===== src/rtl/avst_pattern_gen_pkg.sv =====
// Shared types and constants for the Avalon-ST video test-pattern source.
// Latency: none (declarations only).
// Backpressure: not applicable.
package avst_pattern_gen_pkg;

  typedef enum logic [1:0] {
    MODE_BARS  = 2'd0,
    MODE_GRID  = 2'd1,
    MODE_RAMP  = 2'd2,
    MODE_SOLID = 2'd3
  } mode_e;

  typedef enum logic [2:0] {
    ST_IDLE      = 3'd0,
    ST_CTRL_HDR  = 3'd1,
    ST_CTRL_DATA = 3'd2,
    ST_VID_HDR   = 3'd3,
    ST_VID_DATA  = 3'd4
  } state_e;

  localparam logic [3:0] PKT_TYPE_CTRL = 4'hF;
  localparam logic [3:0] PKT_TYPE_VID  = 4'h0;

  // width (4 nibbles), height (4 nibbles), interlace nibble
  localparam int CTRL_NIBBLES = 9;

  // Colour-bar lookup: returns {R,G,B} on/off bits for bar 0..7
  function automatic logic [2:0] bar_rgb(input logic [2:0] idx);
    case (idx)
      3'd0:    bar_rgb = 3'b111; // white
      3'd1:    bar_rgb = 3'b110; // yellow
      3'd2:    bar_rgb = 3'b011; // cyan
      3'd3:    bar_rgb = 3'b010; // green
      3'd4:    bar_rgb = 3'b101; // magenta
      3'd5:    bar_rgb = 3'b100; // red
      3'd6:    bar_rgb = 3'b001; // blue
      default: bar_rgb = 3'b000; // black
    endcase
  endfunction

endpackage


===== src/rtl/avst_pattern_pixel.sv =====
// Combinational pixel colour for one beat from pattern mode and position.
// Latency: 0 cycles (pure combinational).
// Backpressure: none; caller holds inputs stable while stalled.
module avst_pattern_pixel
  import avst_pattern_gen_pkg::*;
#(
  parameter int BPS       = 8,
  parameter int GRID_LOG2 = 4
) (
  input  mode_e                  mode,
  input  logic [BPS-1:0]         ramp_v,
  input  logic [GRID_LOG2-1:0]   grid_x,
  input  logic [GRID_LOG2-1:0]   grid_y,
  input  logic [2:0]             bar_idx,
  input  logic [3*BPS-1:0]       solid,
  output logic [BPS-1:0]         pix_r,
  output logic [BPS-1:0]         pix_g,
  output logic [BPS-1:0]         pix_b
);

  logic [2:0] bar_bits;
  logic       grid_on;

  assign bar_bits = bar_rgb(bar_idx);
  assign grid_on  = (grid_x == '0) || (grid_y == '0);

  // Select the channel values for the active pattern
  always_comb begin
    pix_r = '0;
    pix_g = '0;
    pix_b = '0;
    case (mode)
      MODE_BARS: begin
        pix_r = {BPS{bar_bits[2]}};
        pix_g = {BPS{bar_bits[1]}};
        pix_b = {BPS{bar_bits[0]}};
      end
      MODE_GRID: begin
        pix_r = {BPS{grid_on}};
        pix_g = {BPS{grid_on}};
        pix_b = {BPS{grid_on}};
      end
      MODE_RAMP: begin
        pix_r = ramp_v;
        pix_g = ramp_v;
        pix_b = ramp_v;
      end
      MODE_SOLID: begin
        {pix_r, pix_g, pix_b} = solid;
      end
      default: begin
        pix_r = '0;
        pix_g = '0;
        pix_b = '0;
      end
    endcase
  end

endmodule


===== src/rtl/avst_pattern_gen.sv =====
// Avalon-ST Video pattern source: control packet then W*H-pixel video packet per frame; AVST_PATTERN_GEN_SCROLL_EN adds a per-frame horizontal scroll.
// Latency: first header beat valid the cycle after enable is sampled; back-to-back beats and frames with no bubbles.
// Backpressure: registered outputs hold while valid && !ready; FSM and counters advance only on an accepted beat.
module avst_pattern_gen
  import avst_pattern_gen_pkg::*;
#(
  parameter int BPS        = 8,
  parameter int SYMBOLS    = 3,
  parameter int MAX_WIDTH  = 1920,
  parameter int MAX_HEIGHT = 1080,
  parameter int GRID_LOG2  = 4
) (
  input  logic                     clk_clk,
  input  logic                     reset_reset,
  input  logic                     enable,
  input  logic [1:0]               mode,
  input  logic [15:0]              width,
  input  logic [15:0]              height,
  input  logic [3*BPS-1:0]         solid_colour,
  output logic [SYMBOLS*BPS-1:0]   dout_data,
  output logic                     dout_valid,
  input  logic                     dout_ready,
  output logic                     dout_sop,
  output logic                     dout_eop,
  output logic                     frame_done,
  output logic                     busy
);

  localparam int CW         = $clog2(MAX_WIDTH + 1);
  localparam int HW         = $clog2(MAX_HEIGHT + 1);
  localparam int DW         = SYMBOLS * BPS;
  localparam int CTRL_BEATS = (CTRL_NIBBLES + SYMBOLS - 1) / SYMBOLS;
  localparam int CBW        = (CTRL_BEATS > 1) ? $clog2(CTRL_BEATS) : 1;

  state_e            state, state_n;
  mode_e             mode_q;
  logic [CW-1:0]     w_q, bar_w_q;
  logic [HW-1:0]     h_q;
  logic [3*BPS-1:0]  solid_q;

  logic [CBW-1:0]    cbeat, cbeat_n;
  logic [CW-1:0]     x, x_n, xp, xp_n, bcnt, bcnt_n;
  logic [HW-1:0]     y, y_n;
  logic [2:0]        bidx, bidx_n;

  // Per-line starting point of the displayed x' and its bar position
  logic [CW-1:0]     xs, bcnt_s;
  logic [2:0]        bidx_s;

  logic              acc, latch, last_px, line_end;
  logic [CW-1:0]     w_clamp, bar_w_calc;
  logic [HW-1:0]     h_clamp;

  logic [DW-1:0]     data_n, ctrl_dat;
  logic              valid_n, sop_n, eop_n;
  logic [BPS-1:0]    pix_r, pix_g, pix_b, ramp_v;
  logic [15:0]       w16, h16;
  logic [4*CTRL_NIBBLES-1:0] nib_vec;

  assign acc      = dout_valid && dout_ready;
  assign line_end = (x == w_q - 1'b1);
  assign last_px  = line_end && (y == h_q - 1'b1);
  assign busy     = (state != ST_IDLE);

  // Clamp the requested frame size into 1..MAX and derive the bar width
  always_comb begin
    w_clamp = '0;
    h_clamp = '0;
    if (width == 16'd0)                 w_clamp = CW'(1);
    else if (width > 16'(MAX_WIDTH))    w_clamp = CW'(MAX_WIDTH);
    else                                w_clamp = width[CW-1:0];
    if (height == 16'd0)                h_clamp = HW'(1);
    else if (height > 16'(MAX_HEIGHT))  h_clamp = HW'(MAX_HEIGHT);
    else                                h_clamp = height[HW-1:0];
    bar_w_calc = w_clamp >> 3;
    if (bar_w_calc == '0) bar_w_calc = CW'(1);
  end

`ifdef AVST_PATTERN_GEN_SCROLL_EN
  logic [15:0]   x_offset;
  logic [CW-1:0] xs_c, q_c, bcnt_c;
  logic [2:0]    bidx_c;

  // Scroll offset advances once per completed frame
  always_ff @(posedge clk_clk) begin
    if (reset_reset)
      x_offset <= '0;
    else if (acc && (state == ST_VID_DATA) && last_px)
      x_offset <= x_offset + 1'b1;
  end

  // Locate the first displayed column of each line within the bar layout
  always_comb begin
    xs_c   = CW'(x_offset % 16'(w_q));
    q_c    = xs_c / bar_w_q;
    bidx_c = (q_c > CW'(7)) ? 3'd7 : q_c[2:0];
    bcnt_c = xs_c - CW'(bidx_c) * bar_w_q;
  end

  // Line-start values are settled while the control packet is still streaming
  always_ff @(posedge clk_clk) begin
    if (reset_reset) begin
      xs     <= '0;
      bidx_s <= '0;
      bcnt_s <= '0;
    end else if (state == ST_CTRL_DATA) begin
      xs     <= xs_c;
      bidx_s <= bidx_c;
      bcnt_s <= bcnt_c;
    end
  end
`else
  assign xs     = '0;
  assign bidx_s = '0;
  assign bcnt_s = '0;
`endif

  // Next-state and position counters; everything moves only on an accepted beat
  always_comb begin
    state_n = state;
    latch   = 1'b0;
    cbeat_n = cbeat;
    x_n     = x;
    xp_n    = xp;
    y_n     = y;
    bidx_n  = bidx;
    bcnt_n  = bcnt;
    case (state)
      ST_IDLE: begin
        if (enable) begin
          state_n = ST_CTRL_HDR;
          latch   = 1'b1;
        end
      end
      ST_CTRL_HDR: begin
        if (acc) begin
          state_n = ST_CTRL_DATA;
          cbeat_n = '0;
        end
      end
      ST_CTRL_DATA: begin
        if (acc) begin
          if (cbeat == CBW'(CTRL_BEATS - 1)) state_n = ST_VID_HDR;
          else                              cbeat_n = cbeat + 1'b1;
        end
      end
      ST_VID_HDR: begin
        if (acc) begin
          state_n = ST_VID_DATA;
          x_n     = '0;
          y_n     = '0;
          xp_n    = xs;
          bidx_n  = bidx_s;
          bcnt_n  = bcnt_s;
        end
      end
      ST_VID_DATA: begin
        if (acc) begin
          if (last_px) begin
            state_n = enable ? ST_CTRL_HDR : ST_IDLE;
            latch   = enable;
          end else if (line_end) begin
            x_n    = '0;
            y_n    = y + 1'b1;
            xp_n   = xs;
            bidx_n = bidx_s;
            bcnt_n = bcnt_s;
          end else begin
            x_n = x + 1'b1;
            if (xp == w_q - 1'b1) begin
              // displayed column wraps back to the left edge mid-line
              xp_n   = '0;
              bidx_n = '0;
              bcnt_n = '0;
            end else begin
              xp_n = xp + 1'b1;
              if (bidx != 3'd7) begin
                if (bcnt == bar_w_q - 1'b1) begin
                  bidx_n = bidx + 1'b1;
                  bcnt_n = '0;
                end else begin
                  bcnt_n = bcnt + 1'b1;
                end
              end
            end
          end
        end
      end
      default: state_n = ST_IDLE;
    endcase
  end

  assign w16     = 16'(w_q);
  assign h16     = 16'(h_q);
  assign nib_vec = {4'h0, h16[3:0], h16[7:4], h16[11:8], h16[15:12],
                          w16[3:0], w16[7:4], w16[11:8], w16[15:12]};

  // Spread control-packet nibbles over the symbols of the selected beat
  always_comb begin
    ctrl_dat = '0;
    for (int s = 0; s < SYMBOLS; s++) begin
      if (int'(cbeat_n) * SYMBOLS + s < CTRL_NIBBLES)
        ctrl_dat[s*BPS +: 4] = nib_vec[4*(int'(cbeat_n) * SYMBOLS + s) +: 4];
    end
  end

  assign ramp_v = BPS'(xp_n);

  avst_pattern_pixel #(
    .BPS       (BPS),
    .GRID_LOG2 (GRID_LOG2)
  ) u_pixel (
    .mode    (mode_q),
    .ramp_v  (ramp_v),
    .grid_x  (xp_n[GRID_LOG2-1:0]),
    .grid_y  (y_n[GRID_LOG2-1:0]),
    .bar_idx (bidx_n),
    .solid   (solid_q),
    .pix_r   (pix_r),
    .pix_g   (pix_g),
    .pix_b   (pix_b)
  );

  // Build the beat that will be presented in the next state
  always_comb begin
    data_n  = '0;
    valid_n = 1'b0;
    sop_n   = 1'b0;
    eop_n   = 1'b0;
    case (state_n)
      ST_CTRL_HDR: begin
        valid_n     = 1'b1;
        sop_n       = 1'b1;
        data_n[3:0] = PKT_TYPE_CTRL;
      end
      ST_CTRL_DATA: begin
        valid_n = 1'b1;
        data_n  = ctrl_dat;
        eop_n   = (cbeat_n == CBW'(CTRL_BEATS - 1));
      end
      ST_VID_HDR: begin
        valid_n     = 1'b1;
        sop_n       = 1'b1;
        data_n[3:0] = PKT_TYPE_VID;
      end
      ST_VID_DATA: begin
        valid_n             = 1'b1;
        data_n[3*BPS-1:0]   = {pix_r, pix_g, pix_b};
        for (int s = 3; s < SYMBOLS; s++)
          data_n[s*BPS +: BPS] = '1;
        eop_n = (x_n == w_q - 1'b1) && (y_n == h_q - 1'b1);
      end
      default: begin
        valid_n = 1'b0;
      end
    endcase
  end

  // FSM state and position counters
  always_ff @(posedge clk_clk) begin
    if (reset_reset) begin
      state <= ST_IDLE;
      cbeat <= '0;
      x     <= '0;
      xp    <= '0;
      y     <= '0;
      bidx  <= '0;
      bcnt  <= '0;
    end else begin
      state <= state_n;
      cbeat <= cbeat_n;
      x     <= x_n;
      xp    <= xp_n;
      y     <= y_n;
      bidx  <= bidx_n;
      bcnt  <= bcnt_n;
    end
  end

  // Frame parameters are captured only at a frame boundary
  always_ff @(posedge clk_clk) begin
    if (reset_reset) begin
      mode_q  <= MODE_BARS;
      w_q     <= '0;
      h_q     <= '0;
      bar_w_q <= '0;
      solid_q <= '0;
    end else if (latch) begin
      mode_q  <= mode_e'(mode);
      w_q     <= w_clamp;
      h_q     <= h_clamp;
      bar_w_q <= bar_w_calc;
      solid_q <= solid_colour;
    end
  end

  // Output register: reloads when empty or when the current beat is taken
  always_ff @(posedge clk_clk) begin
    if (reset_reset) begin
      dout_valid <= 1'b0;
      dout_data  <= '0;
      dout_sop   <= 1'b0;
      dout_eop   <= 1'b0;
    end else if (!dout_valid || dout_ready) begin
      dout_valid <= valid_n;
      dout_data  <= data_n;
      dout_sop   <= sop_n;
      dout_eop   <= eop_n;
    end
  end

  // Pulse once when the final pixel of a frame is accepted
  always_ff @(posedge clk_clk) begin
    if (reset_reset) frame_done <= 1'b0;
    else             frame_done <= acc && (state == ST_VID_DATA) && last_px;
  end

endmodule


===== config.mk =====
export PLATFORM = ihp-sg13g2
export DESIGN_NAME = avst_pattern_gen
export DESIGN_NICKNAME = d
export VERILOG_FILES = /design/src/rtl/avst_pattern_gen_pkg.sv /design/src/rtl/avst_pattern_pixel.sv /design/src/rtl/avst_pattern_gen.sv
export SDC_FILE = /design/constraint.sdc
export NUM_CORES = 1
export LEC_CHECK = 0
export BUFFER_PORTS_ARGS = -buffer_cell sg13g2_buf_4
export CAP_MARGIN = 40
export CORE_UTILIZATION = 45
export DETAILED_ROUTE_END_ITERATION = 10
export GPL_TIMING_DRIVEN = 0
export PLACE_DENSITY_LB_ADDON = 0.15
export SETUP_SLACK_MARGIN = 0.1
export SYNTH_ARGS = -nofsm -noshare
export SYNTH_HDL_FRONTEND = slang
export SYNTH_SLANG_ARGS = --single-unit

===== constraint.sdc =====
create_clock -name clk_clk -period 6.2 [get_ports clk_clk]
set_input_delay 0.31 -clock clk_clk [delete_from_list [all_inputs] [get_ports clk_clk]]
set_output_delay 0.31 -clock clk_clk [all_outputs]
set_load 0.05 [all_outputs]

===== ihp-sg13g2_excerpts/config.mk =====
# Excerpt of ihp-sg13g2/config.mk
# A value set with ?= is a default, which the design's own settings replace.
export DONT_USE_CELLS += \
sg13g2_lgcp_1 \
sg13g2_sighold \
sg13g2_slgcp_1 \
sg13g2_dfrbp_2
export IO_PLACER_V ?= Metal2
export IO_PLACER_H ?= Metal3
export MIN_ROUTING_LAYER    ?= Metal2
export MAX_ROUTING_LAYER    ?= Metal5

===== ihp-sg13g2_excerpts/tech.lef =====
# Excerpt of ihp-sg13g2/lef/sg13g2_tech.lef
LAYER Metal2
  TYPE ROUTING ;
  DIRECTION VERTICAL ;
  PITCH 0.48 ;
  WIDTH 0.20 ;
END Metal2
LAYER Metal3
  TYPE ROUTING ;
  DIRECTION HORIZONTAL ;
  PITCH 0.42 ;
  WIDTH 0.20 ;
END Metal3
LAYER Metal4
  TYPE ROUTING ;
  DIRECTION VERTICAL ;
  PITCH 0.48 ;
  WIDTH 0.20 ;
END Metal4
LAYER Metal5
  TYPE ROUTING ;
  DIRECTION HORIZONTAL ;
  PITCH 0.42 ;
  WIDTH 0.20 ;
END Metal5
# Excerpt of ihp-sg13g2/lef/sg13g2_stdcell.lef
SITE CoreSite
  CLASS CORE ;
  SIZE 0.48 BY 3.78 ;
END CoreSite

===== ihp-sg13g2_excerpts/setRC.tcl =====
# Excerpt of ihp-sg13g2/setRC.tcl
# Resistance in kohm and capacitance in pF, per um of wire. Final timing uses extracted values instead.
set_layer_rc -layer Metal2 -resistance 2.53519E-03 -capacitance 1.69121E-04
set_layer_rc -layer Metal3 -resistance 1.54329E-03 -capacitance 1.82832E-04
set_layer_rc -layer Metal4 -resistance 6.31424E-04 -capacitance 1.66454E-04
set_layer_rc -layer Metal5 -resistance 6.84051E-04 -capacitance 8.57431E-05
set_wire_rc -signal -resistance 2.07259E-03 -capacitance 1.73072E-04
set_wire_rc -clock -resistance 2.48603E-03 -capacitance 1.44812E-04

===== ihp-sg13g2_excerpts/cells.lib =====
/* Excerpt of the cell library that the flow read, with its values unchanged. Cells: for some kinds
   of gate, the type with the most total area after synthesis of run 1. It also covers part of the
   worst setup path after synthesis of run 1. Delay tables are given for some arcs of that path, cut
   to the rows and columns near its slews and loads. Of an arc's conditions, only those that set its
   delay on the path are kept. Other cells, attributes and tables are omitted. */
/* ihp-sg13g2/lib/sg13g2_stdcell_typ_1p20V_25C.lib */
library (sg13g2_stdcell_typ_1p20V_25C) {
  delay_model : table_lookup;
  capacitive_load_unit (1,pf);
  leakage_power_unit : "1pW";
  time_unit : "1ns";
  voltage_unit : "1V";
  nom_temperature : 25;
  nom_voltage : 1.2;
  operating_conditions (sg13g2_stdcell_typ_1p20V_25C) {
    process : 1;
    temperature : 25;
    voltage : 1.2;
  }
  lu_table_template (TIMING_DELAY_7x7ds1) {
    variable_1 : input_net_transition;
    variable_2 : total_output_net_capacitance;
  }
  cell (sg13g2_a21oi_1) {
    area : 9.072;
    cell_leakage_power : 114.477;
    pin (Y) {
      direction : "output";
      function : "!((A1*A2)+B1)";
    }
    pin (A1) {
      direction : "input";
      capacitance : 0.00301392;
      rise_capacitance : 0.00298592;
      fall_capacitance : 0.00304192;
    }
    pin (A2) {
      direction : "input";
      capacitance : 0.00304949;
      rise_capacitance : 0.00309582;
      fall_capacitance : 0.00300316;
    }
    pin (B1) {
      direction : "input";
      capacitance : 0.00287829;
      rise_capacitance : 0.0029488;
      fall_capacitance : 0.00280779;
    }
  }
  cell (sg13g2_a221oi_1) {
    area : 14.5152;
    pin (Y) {
      direction : "output";
      function : "!((A1*A2)+(B1*B2)+C1)";
      timing () {
        related_pin : "B2";
        timing_sense : negative_unate;
        timing_type : combinational;
        when : "(A1 * !A2 * B1 * !C1)";
        cell_fall (TIMING_DELAY_7x7ds1) {
          index_1 ("0.0186, 0.0966, 0.174");
          index_2 ("0.001, 0.0234");
          values ( \
            "0.0498867, 0.144557", \
            "0.0800068, 0.18212", \
            "0.100425, 0.214726" \
          );
        }
      }
    }
    pin (A1) {
      direction : "input";
      capacitance : 0.00296655;
      rise_capacitance : 0.00294125;
      fall_capacitance : 0.00299185;
    }
    pin (A2) {
      direction : "input";
      capacitance : 0.00300247;
      rise_capacitance : 0.00305076;
      fall_capacitance : 0.00295419;
    }
    pin (B1) {
      direction : "input";
      capacitance : 0.00292453;
      rise_capacitance : 0.00291621;
      fall_capacitance : 0.00293285;
    }
    pin (B2) {
      direction : "input";
      capacitance : 0.00302059;
      rise_capacitance : 0.00308525;
      fall_capacitance : 0.00295594;
    }
    pin (C1) {
      direction : "input";
      capacitance : 0.0028559;
      rise_capacitance : 0.00293337;
      fall_capacitance : 0.00277843;
    }
  }
  cell (sg13g2_buf_8) {
    area : 23.5872;
    pin (X) {
      direction : "output";
      function : "A";
      timing () {
        related_pin : "A";
        timing_sense : positive_unate;
        timing_type : combinational;
        cell_fall (TIMING_DELAY_7x7ds1) {
          index_1 ("0.0186, 0.0966, 0.174");
          index_2 ("0.001, 0.1872");
          values ( \
            "0.0630408, 0.128584", \
            "0.100198, 0.166951", \
            "0.124937, 0.193854" \
          );
        }
      }
    }
    pin (A) {
      direction : "input";
      capacitance : 0.00856578;
      rise_capacitance : 0.00870885;
      fall_capacitance : 0.00842272;
    }
  }
  cell (sg13g2_dfrbpq_1) {
    area : 48.9888;
    cell_leakage_power : 510.516;
    pin (Q) {
      direction : "output";
      function : "IQ";
      timing () {
        related_pin : "CLK";
        timing_sense : non_unate;
        timing_type : rising_edge;
        cell_fall (TIMING_DELAY_7x7ds1) {
          index_1 ("0.0186, 0.0966");
          index_2 ("0.001, 0.0234");
          values ( \
            "0.154285, 0.209118", \
            "0.191894, 0.246853" \
          );
        }
      }
    }
    pin (CLK) {
      direction : "input";
      capacitance : 0.00276968;
      rise_capacitance : 0.00296935;
      fall_capacitance : 0.00253673;
    }
    pin (D) {
      direction : "input";
      capacitance : 0.00141962;
      rise_capacitance : 0.00140953;
      fall_capacitance : 0.00142972;
    }
    pin (RESET_B) {
      direction : "input";
      capacitance : 0.00508666;
      rise_capacitance : 0.00509659;
      fall_capacitance : 0.00507838;
    }
    ff (IQ,IQN) {
      clear : "RESET_B'";
      clocked_on : "CLK";
      next_state : "D";
    }
  }
  cell (sg13g2_nand2_1) {
    area : 7.2576;
    cell_leakage_power : 81.2456;
    pin (Y) {
      direction : "output";
      function : "!(A*B)";
    }
    pin (A) {
      direction : "input";
      capacitance : 0.00288593;
      rise_capacitance : 0.00292764;
      fall_capacitance : 0.00284422;
    }
    pin (B) {
      direction : "input";
      capacitance : 0.00297812;
      rise_capacitance : 0.00309603;
      fall_capacitance : 0.0028602;
    }
  }
  cell (sg13g2_nand4_1) {
    area : 10.8864;
    pin (Y) {
      direction : "output";
      function : "!(A*B*C*D)";
      timing () {
        related_pin : "C";
        timing_sense : negative_unate;
        timing_type : combinational;
        cell_fall (TIMING_DELAY_7x7ds1) {
          index_1 ("0.0186, 0.0966");
          index_2 ("0.001, 0.0234");
          values ( \
            "0.0791897, 0.257114", \
            "0.10484, 0.287102" \
          );
        }
      }
    }
    pin (A) {
      direction : "input";
      capacitance : 0.00287103;
      rise_capacitance : 0.00290247;
      fall_capacitance : 0.00283958;
    }
    pin (B) {
      direction : "input";
      capacitance : 0.00301034;
      rise_capacitance : 0.00310698;
      fall_capacitance : 0.00291369;
    }
    pin (C) {
      direction : "input";
      capacitance : 0.00302907;
      rise_capacitance : 0.00313842;
      fall_capacitance : 0.00291972;
    }
    pin (D) {
      direction : "input";
      capacitance : 0.00299934;
      rise_capacitance : 0.00312127;
      fall_capacitance : 0.00287742;
    }
  }
  cell (sg13g2_nor4_2) {
    area : 21.7728;
    pin (Y) {
      direction : "output";
      function : "!(A+B+C+D)";
      timing () {
        related_pin : "C";
        timing_sense : negative_unate;
        timing_type : combinational;
        cell_rise (TIMING_DELAY_7x7ds1) {
          index_1 ("0.0186, 0.0966");
          index_2 ("0.001, 0.0468");
          values ( \
            "0.0914896, 0.366506", \
            "0.115165, 0.392629" \
          );
        }
      }
    }
    pin (A) {
      direction : "input";
      capacitance : 0.00575888;
      rise_capacitance : 0.00569235;
      fall_capacitance : 0.0058254;
    }
    pin (B) {
      direction : "input";
      capacitance : 0.00571716;
      rise_capacitance : 0.00569981;
      fall_capacitance : 0.0057345;
    }
    pin (C) {
      direction : "input";
      capacitance : 0.00567206;
      rise_capacitance : 0.00570015;
      fall_capacitance : 0.00564397;
    }
    pin (D) {
      direction : "input";
      capacitance : 0.00553397;
      rise_capacitance : 0.00571868;
      fall_capacitance : 0.00534926;
    }
  }
}

Cells and area after synthesis of run 1, for the excerpt's cell types
Instances and area
  dfrbpq_1: number 129, area 6319.6 µm²
  a21oi_1: number 135, area 1224.7 µm²
  nand2_1: number 125, area 907.2 µm²
  a221oi_1: number 24, area 348.4 µm²
  nand4_1: number 19, area 206.8 µm²
  nor4_2: number 8, area 174.2 µm²
  buf_8: number 3, area 70.8 µm²
  types not in the excerpt (29): number 777, area 7570.1 µm²
  all cells: number 1220, area 16821.7 µm²

Cell delays on the worst setup path before layout of run 1
No wires, ideal clock.
Start of the path
  kind: register -> register
  launch clock arrival: 0.0000 ns
Arc by arc
  dfrbpq_1: arc CLK to Q, transitions rise to fall, slew at the input 0.0000 ns, fanout 1, output load 0.0084 pF, arc delay 0.1635 ns, arrival at the output 0.1635 ns
  buf_8: arc A to X, transitions fall to fall, slew at the input 0.0358 ns, fanout 8, output load 0.0337 pF, arc delay 0.0828 ns, arrival at the output 0.2463 ns
  or4_1: arc C to X, transitions fall to fall, slew at the input 0.0287 ns, fanout 1, output load 0.0036 pF, arc delay 0.1794 ns, arrival at the output 0.4257 ns
  buf_4: arc A to X, transitions fall to fall, slew at the input 0.0439 ns, fanout 7, output load 0.0238 pF, arc delay 0.0904 ns, arrival at the output 0.5161 ns
  nor4_2: arc C to Y, transitions fall to rise, slew at the input 0.0337 ns, fanout 2, output load 0.0108 pF, arc delay 0.1548 ns, arrival at the output 0.6709 ns
  xnor2_1: arc A to Y, transitions rise to fall, slew at the input 0.1528 ns, fanout 4, output load 0.0172 pF, arc delay 0.1722 ns, arrival at the output 0.8431 ns
  or4_1: arc A to X, transitions fall to fall, slew at the input 0.1278 ns, fanout 2, output load 0.0115 pF, arc delay 0.2609 ns, arrival at the output 1.1040 ns
  nor4_2: arc B to Y, transitions fall to rise, slew at the input 0.0693 ns, fanout 4, output load 0.0121 pF, arc delay 0.1898 ns, arrival at the output 1.2938 ns
  a21o_2: arc A2 to X, transitions rise to rise, slew at the input 0.1656 ns, fanout 1, output load 0.0087 pF, arc delay 0.1603 ns, arrival at the output 1.4541 ns
  buf_8: arc A to X, transitions rise to rise, slew at the input 0.0388 ns, fanout 4, output load 0.0178 pF, arc delay 0.0723 ns, arrival at the output 1.5264 ns
  buf_8: arc A to X, transitions rise to rise, slew at the input 0.0234 ns, fanout 10, output load 0.0313 pF, arc delay 0.0701 ns, arrival at the output 1.5965 ns
  a221oi_1: arc B2 to Y, transitions rise to fall, slew at the input 0.0292 ns, fanout 1, output load 0.0057 pF, arc delay 0.0742 ns, arrival at the output 1.6707 ns
  nor4_2: arc B to Y, transitions fall to rise, slew at the input 0.0928 ns, fanout 1, output load 0.0031 pF, arc delay 0.1434 ns, arrival at the output 1.8141 ns
  nand4_1: arc C to Y, transitions rise to fall, slew at the input 0.0938 ns, fanout 1, output load 0.0030 pF, arc delay 0.1203 ns, arrival at the output 1.9345 ns
  nor4_1: arc A to Y, transitions fall to rise, slew at the input 0.0772 ns, fanout 1, output load 0.0031 pF, arc delay 0.1602 ns, arrival at the output 2.0946 ns
  nand4_1: arc D to Y, transitions rise to fall, slew at the input 0.1184 ns, fanout 1, output load 0.0032 pF, arc delay 0.1314 ns, arrival at the output 2.2260 ns
  o21ai_1: arc A2 to Y, transitions fall to rise, slew at the input 0.0804 ns, fanout 1, output load 0.0014 pF, arc delay 0.0848 ns, arrival at the output 2.3108 ns
At the end point
  data arrival time: 2.3108 ns
  data required time: 6.0711 ns
  setup slack: 3.7604 ns

==> impl_metrics.toml, run 1 <==
[min_path]
worstHoldStart = "solid_colour[20]"
min_to = "solid_q[20]"
min_path_cells = 3
hold_path.class = "in2reg"

[clock_network]
cts_made_buffers = 49
clk_latency_ns = 0.37
cts_tree = "built"
holdBufCountCts = 0
cts_resized = 0
cts_root_buf = "buf_8"
cts_post_setup_buffers_inserted = 0
cts_max_path_buffers = 3
clk_pin_slew_worst_paths_ns = 0.02
cts_max_level = 5
cts.sinks = 129

[critical_path]
r2r-start = "bar_w_q[3]"
end_kind = "register"
rr_endpoint = "dout_eop"
cpMostUsedCell = "nor4_2"
cp.arrival_ns = 3.72
cp-start-kind = "register"
cp.required_ns = 6.44
path_max_fanout = 8
slowest_stage = "nor4_1"
max_stage_delay_ns = 0.32
reg2reg_slack_ns = 2.71
cp_cell_sequence = "buf_4 -> buf_1 -> or4_1 -> buf_2 -> nor4_2 -> xnor2_1 -> or4_1 -> nor4_2 -> a21o_2 -> buf_8 -> buf_8 -> buf_1 -> a221oi_1 -> nor4_2 -> nand4_1 -> nor4_1 -> nand4_1 -> o21ai_1"
ff2ff_path_depth = 18
crit_type = "reg2reg"
crit_family = "simple AND/OR/NAND/NOR gates"
crit_buf_inv = 6

[floorplan]
core-area_mm2 = 0.0365
die_w_um = 228
nWellTaps = 0
die_y_um = 228
io_pins = 91
core.rowCount = 50
die_area_mm2 = 0.0521
initial_utilization_pct = 46.1

[logic_synthesis]
synth_ff_type = "dfrbpq_1"
synth_cell_types = 36
ys_warn_count = 1
synthesis.area_mm2 = 0.0168
synth_cells = 1220
synth_area_per_cell_um2 = 13.8
ys_seq_area_share_pct = 37.6
synth-seq-cells = 129

[placement]
place_area_mm2 = 0.0195
port_buffers = 89
gp_congestion = 0.506
dp_hpwl_um = 36900
placedCellCount = 1506

[timing]
whs_ns = 0.109
tns_ns = 0
hold_viol = 0
grt_setup_unrepaired = "no"
fin_skew_ns = 0.00694
timing.fmax_ghz = 0.287
maxSlewViolCount = 0
drv_fanout = 1
max_slew_margin_pct = 81.2
setup_viol = 0
min_period_over_period_pct = 56.2
worstMarginPinSlew_ns = 0.471
period_needed_ns = 3.49

[run_status]
failed_checks = "fanout limit"
status = "finished with violations"

[route]
drc = 0
drtIter0Drc = 674
wl_per_cell_um = 29.5
vias = 9791
post_drt_via_cell_ratio = 6.29
wl_um = 45800
dr.pass1.iters = 5
route.antenna.remaining_nets = 0

[global_route]
grt_pass1_vias = 9643
grt_pass1_wl_um = 68600
overflow = 0
antenna_found_initial = 0
grt_usage_pct = 11.7
grt_max_degree = 17

[cells_and_area]
area_delta_synth_final_pct = 25.2
insertedDiodeCount = 0
final_nets = 1619
drive_gt1_share_pct = 12.5
layout_common_cells = "buf_1, a21oi_1, dfrbpq_1, tiehi, nand2_1"
design_area_mm2 = 0.0211
final_util_pct = 57.7
layout_commonest_cell = "buf_1"
layout.cells.non_filler = 1556

[run]
drv_cap = 0

[power_and_ir_drop]
p_leak_nw = 1080
ir_worst_vdd_mv = 1.54
power_density_mw_per_mm2 = 119
-- through the flow --
step	power, mW	setup WS [ns]
after floorplan	1.32	3.76
after global placement	1.41	3.24
after detailed placement	1.42	2.84
after CTS	2.52	2.80
after global routing	2.59	2.59
final	2.51	2.71
-- cell families after synthesis --
group | Yosys count | synth area share (%)
DFF | 129 | 37.6
xor gates and xnor gates | 60 | 5.18
muxes | 20 | 2.16
AOI/OAI and AO/OA | 314 | 18.9
and+or+nand+nor | 540 | 28.9
other | 1 | 0.0431
buffers and inverters | 156 | 7.32
-- sequential cells by signal, summed over array words and instances (netlist names), 5 cells and up --
name       count
xp            11
w_q            5
h_q           11
solid_q       24
dout_data     24
x             11
y             11
bar_w_q        7
bcnt          11
-- cells in the mapped netlist (2+ instances only) --
library cell | n | share of area (%)
a21o_1 | 30 | 2.3
a21oi_1 | 135 | 7.3
a21oi_2 | 3 | 0.26
a221oi_1 | 24 | 2.1
a22oi_1 | 37 | 2.4
and2_1 | 35 | 1.9
and3_1 | 10 | 0.76
and4_1 | 4 | 0.35
buf_1 | 89 | 3.8
buf_2 | 26 | 1.4
buf_4 | 8 | 0.69
buf_8 | 3 | 0.42
dfrbpq_1 | 129 | 38
inv_1 | 30 | 0.97
mux2_1 | 20 | 2.2
nand2_1 | 125 | 5.4
nand2b_1 | 24 | 1.3
nand3_1 | 43 | 2.3
nand3b_1 | 14 | 1.1
nand4_1 | 19 | 1.2
nor2_1 | 120 | 5.2
nor2_2 | 2 | 0.13
nor2b_1 | 35 | 1.9
nor3_1 | 39 | 2.1
nor3_2 | 5 | 0.49
nor4_1 | 28 | 1.8
nor4_2 | 8 | 1.0
o21ai_1 | 84 | 4.5
or2_1 | 15 | 0.81
or3_1 | 5 | 0.38
or4_1 | 8 | 0.69
xnor2_1 | 40 | 3.5
xor2_1 | 20 | 1.7
-- final cells by class --
type                    count  area (um^2)
repair buffers            158         1790
clock buffers              49         1500
flip-flops and latches    129         6320
inverters                  30          163
clock inverters             1         5.44
fillers                  2028        15400
tie cells                 129          936
plain buffers             126         1070
multi-input cells         934         9260
-- routing by layer --
layer / GRT usage (%) / vias up / wire, um
Metal3: 18.8 / 393 / 20500
Metal5: 0 / - / 52
Metal2: 28.2 / 4511 / 22200
Metal1: - / 4877 / -
Metal4: 0.612 / 10 / 3140
-- tightest hold or removal path, stage by stage --
cell and delay [ns]:
buf_4 0.06, nand2_1 0.03, a21oi_1 0.05
-- power breakdown --
part           total [mW]  internal (mW)  switching [mW]
Combinational       0.247         0.0907           0.157
Sequential           1.17           1.16          0.0109
Clock                1.09          0.764           0.330
-- worst max-delay path by stage --
| stage | slack (ns) | cells past startpoint | start | endpoint |
|---|---|---|---|---|
| floorplan | 3.76 | 16 | w_q[2] | dout_eop |
| global placement | 3.24 | 16 | bar_w_q[4] | dout_eop |
| detailed placement | 2.84 | 18 | bar_w_q[3] | dout_eop |
| CTS | 2.80 | 18 | bar_w_q[3] | dout_eop |
| global route | 2.59 | 20 | h_q[1] | h_q[8] |
| finish | 2.71 | 18 | bar_w_q[3] | dout_eop |
Note: power is estimated with default switching activity, not from simulation.
==> run 2, diff against run 1 <==
clock period = 3.15 ns   (was 6.2 ns; I/O delays follow)
==> run 2 against run 1 <==
- the run still ends with fanout limit unresolved
- maximum frequency increased by 15%
- die area did not move
- global-route usage rose by 0.18 points
- sequential power up 97%
- sequential share of layout area decreased by 1.1 points
- count of clock-buffer cells in the layout unchanged
- design area grew 3.9%
- register-to-register slack got worse by 2.6 ns
- critical path type unchanged
- largest cell class unchanged
- highest routed layer unchanged
==> impl_metrics.toml, run 2 (same netlist as run 1, synthesis figures left out) <==
[timing]
hold_viol = 0
tns_ns = 0
timing.fmax_ghz = 0.331
setup_viol = 0
maxSlewViolCount = 0
max_slew_margin_pct = 83.0
fin_skew_ns = 0.00832
drv_fanout = 1
setup_slack_ns = 0.131
min_period_over_period_pct = 95.8
whs_ns = 0.0376
worstMarginPinSlew_ns = 0.426
period_needed_ns = 3.02
grt_setup_unrepaired = "yes"

[global_route]
overflow = 0
antenna_found_initial = 0
grt_pass1_wl_um = 69600
grt_pass1_vias = 9773
grt_max_degree = 17
grt_usage_pct = 11.8

[clock_network]
cts_tree = "built"
cts_max_path_buffers = 3
cts_root_buf = "buf_8"
clk_pin_slew_worst_paths_ns = 0.03
cts_max_level = 5
cts_made_buffers = 49
clk_latency_ns = 0.37
cts.sinks = 129

[placement]
place_area_mm2 = 0.0195
port_buffers = 89
placedCellCount = 1506
gp_congestion = 0.506
dp_hpwl_um = 36900
pre_cts_ws_ns = -0.212

[floorplan]
core-area_mm2 = 0.0365
die_y_um = 228
die_w_um = 228
initial_utilization_pct = 46.1
io_pins = 91
nWellTaps = 0
die_area_mm2 = 0.0521
core.rowCount = 50

[power_and_ir_drop]
p_int_mw = 4.00
p_sw_share_pct = 19.8
power_density_mw_per_mm2 = 228
finalPower_mw = 4.99
p_comb_share_pct = 10.6
ir_worst_vdd_mv = 7.05
p_leak_nw = 1050
pwr-share-clk_pct = 43.2
p_sw_mw = 0.991
seqPwrFrac_pct = 46.2

[run_status]
status = "finished with violations"
failed_checks = "fanout limit"

[cells_and_area]
area_delta_synth_final_pct = 30.0
layout_commonest_cell = "buf_1"
reg.largest.list = "dout_data x24, solid_q x24"
insertedDiodeCount = 0
final_util_pct = 60.0
final_nets = 1668
design_area_mm2 = 0.0219
layout.cells.non_filler = 1605
layout_common_cells = "buf_1, a21oi_1, dfrbpq_1, tiehi, nand2_1"
fill_cells = 1970
drive_gt1_share_pct = 13.6

[critical_path]
cp-start-kind = "register"
crit_type = "reg2reg"
cp.arrival_ns = 3.26
ff2ff_path_depth = 18
path_max_fanout = 8
cp.required_ns = 3.39
end_kind = "register"

[route]
dr.pass1.iters = 5
wl_um = 46800
drtIter0Drc = 682
vias = 10056
route.antenna.remaining_nets = 0
post_drt_via_cell_ratio = 6.27
drc = 0
wl_per_cell_um = 29.2

[run]
drv_cap = 0

[min_path]
hold_path.class = "in2reg"
min_path_cells = 3
[run 2: routing by layer]
layer	vias to the layer above	global-route usage, %	routed length, um
Metal4	15	0.637	3250
Metal3	443	18.7	20400
Metal5	-	0	123
Metal2	4622	29.1	23000
Metal1	4976	-	-
[run 2: critical path, cell delays in order, from the launching register on]
cell,delay (ns)
dfrbpq_1,0.17
buf_4,0.09
buf_1,0.19
or4_1,0.23
buf_2,0.12
nor4_2,0.17
xnor2_1,0.13
or4_1,0.26
nor4_2,0.15
a21o_2,0.15
buf_8,0.08
buf_8,0.07
buf_2,0.13
a221oi_1,0.12
nor4_2,0.17
nand4_1,0.16
nor4_2,0.23
nand4_1,0.16
o21ai_1,0.10
[run 2: final timing paths]
path	start	endpoint	slack, ns
setup reg to reg	bar_w_q[3]	dout_eop	0.13
setup / recovery	bar_w_q[3]	dout_eop	0.13
hold / removal	width[10]	w_q[10]	0.04
hold reg to reg	solid_q[20]	solid_q[20]	0.30
[run 2: area by class of cell]
type                    count  area (um^2)  area share (%)
tie cells                 129          936            4.28
clock inverters             1         5.44          0.0249
flip-flops and latches    129         6320            28.9
repair buffers            207         2520            11.5
multi-input cells         934         9360            42.8
inverters                  30          163           0.747
clock buffers              49         1500            6.88
plain buffers             126         1070            4.89
[run 2: timing repair]
action,4_1_cts,5_1_grt
gates resized for setup,5,19
hold buffers,38,0
hold endpoints to repair,38,0
setup buffers,2,9
setup endpoints to repair,54,73
pin swaps,2,9
[run 2: power by group through the flow]
stage	logic (mW)	registers (mW)	clock network, mW
global route	0.573	2.31	2.25
global placement	0.450	2.32	0
detailed placement	0.478	2.32	0
CTS	0.513	2.31	2.17
floorplan	0.260	2.35	0
finish	0.528	2.31	2.16
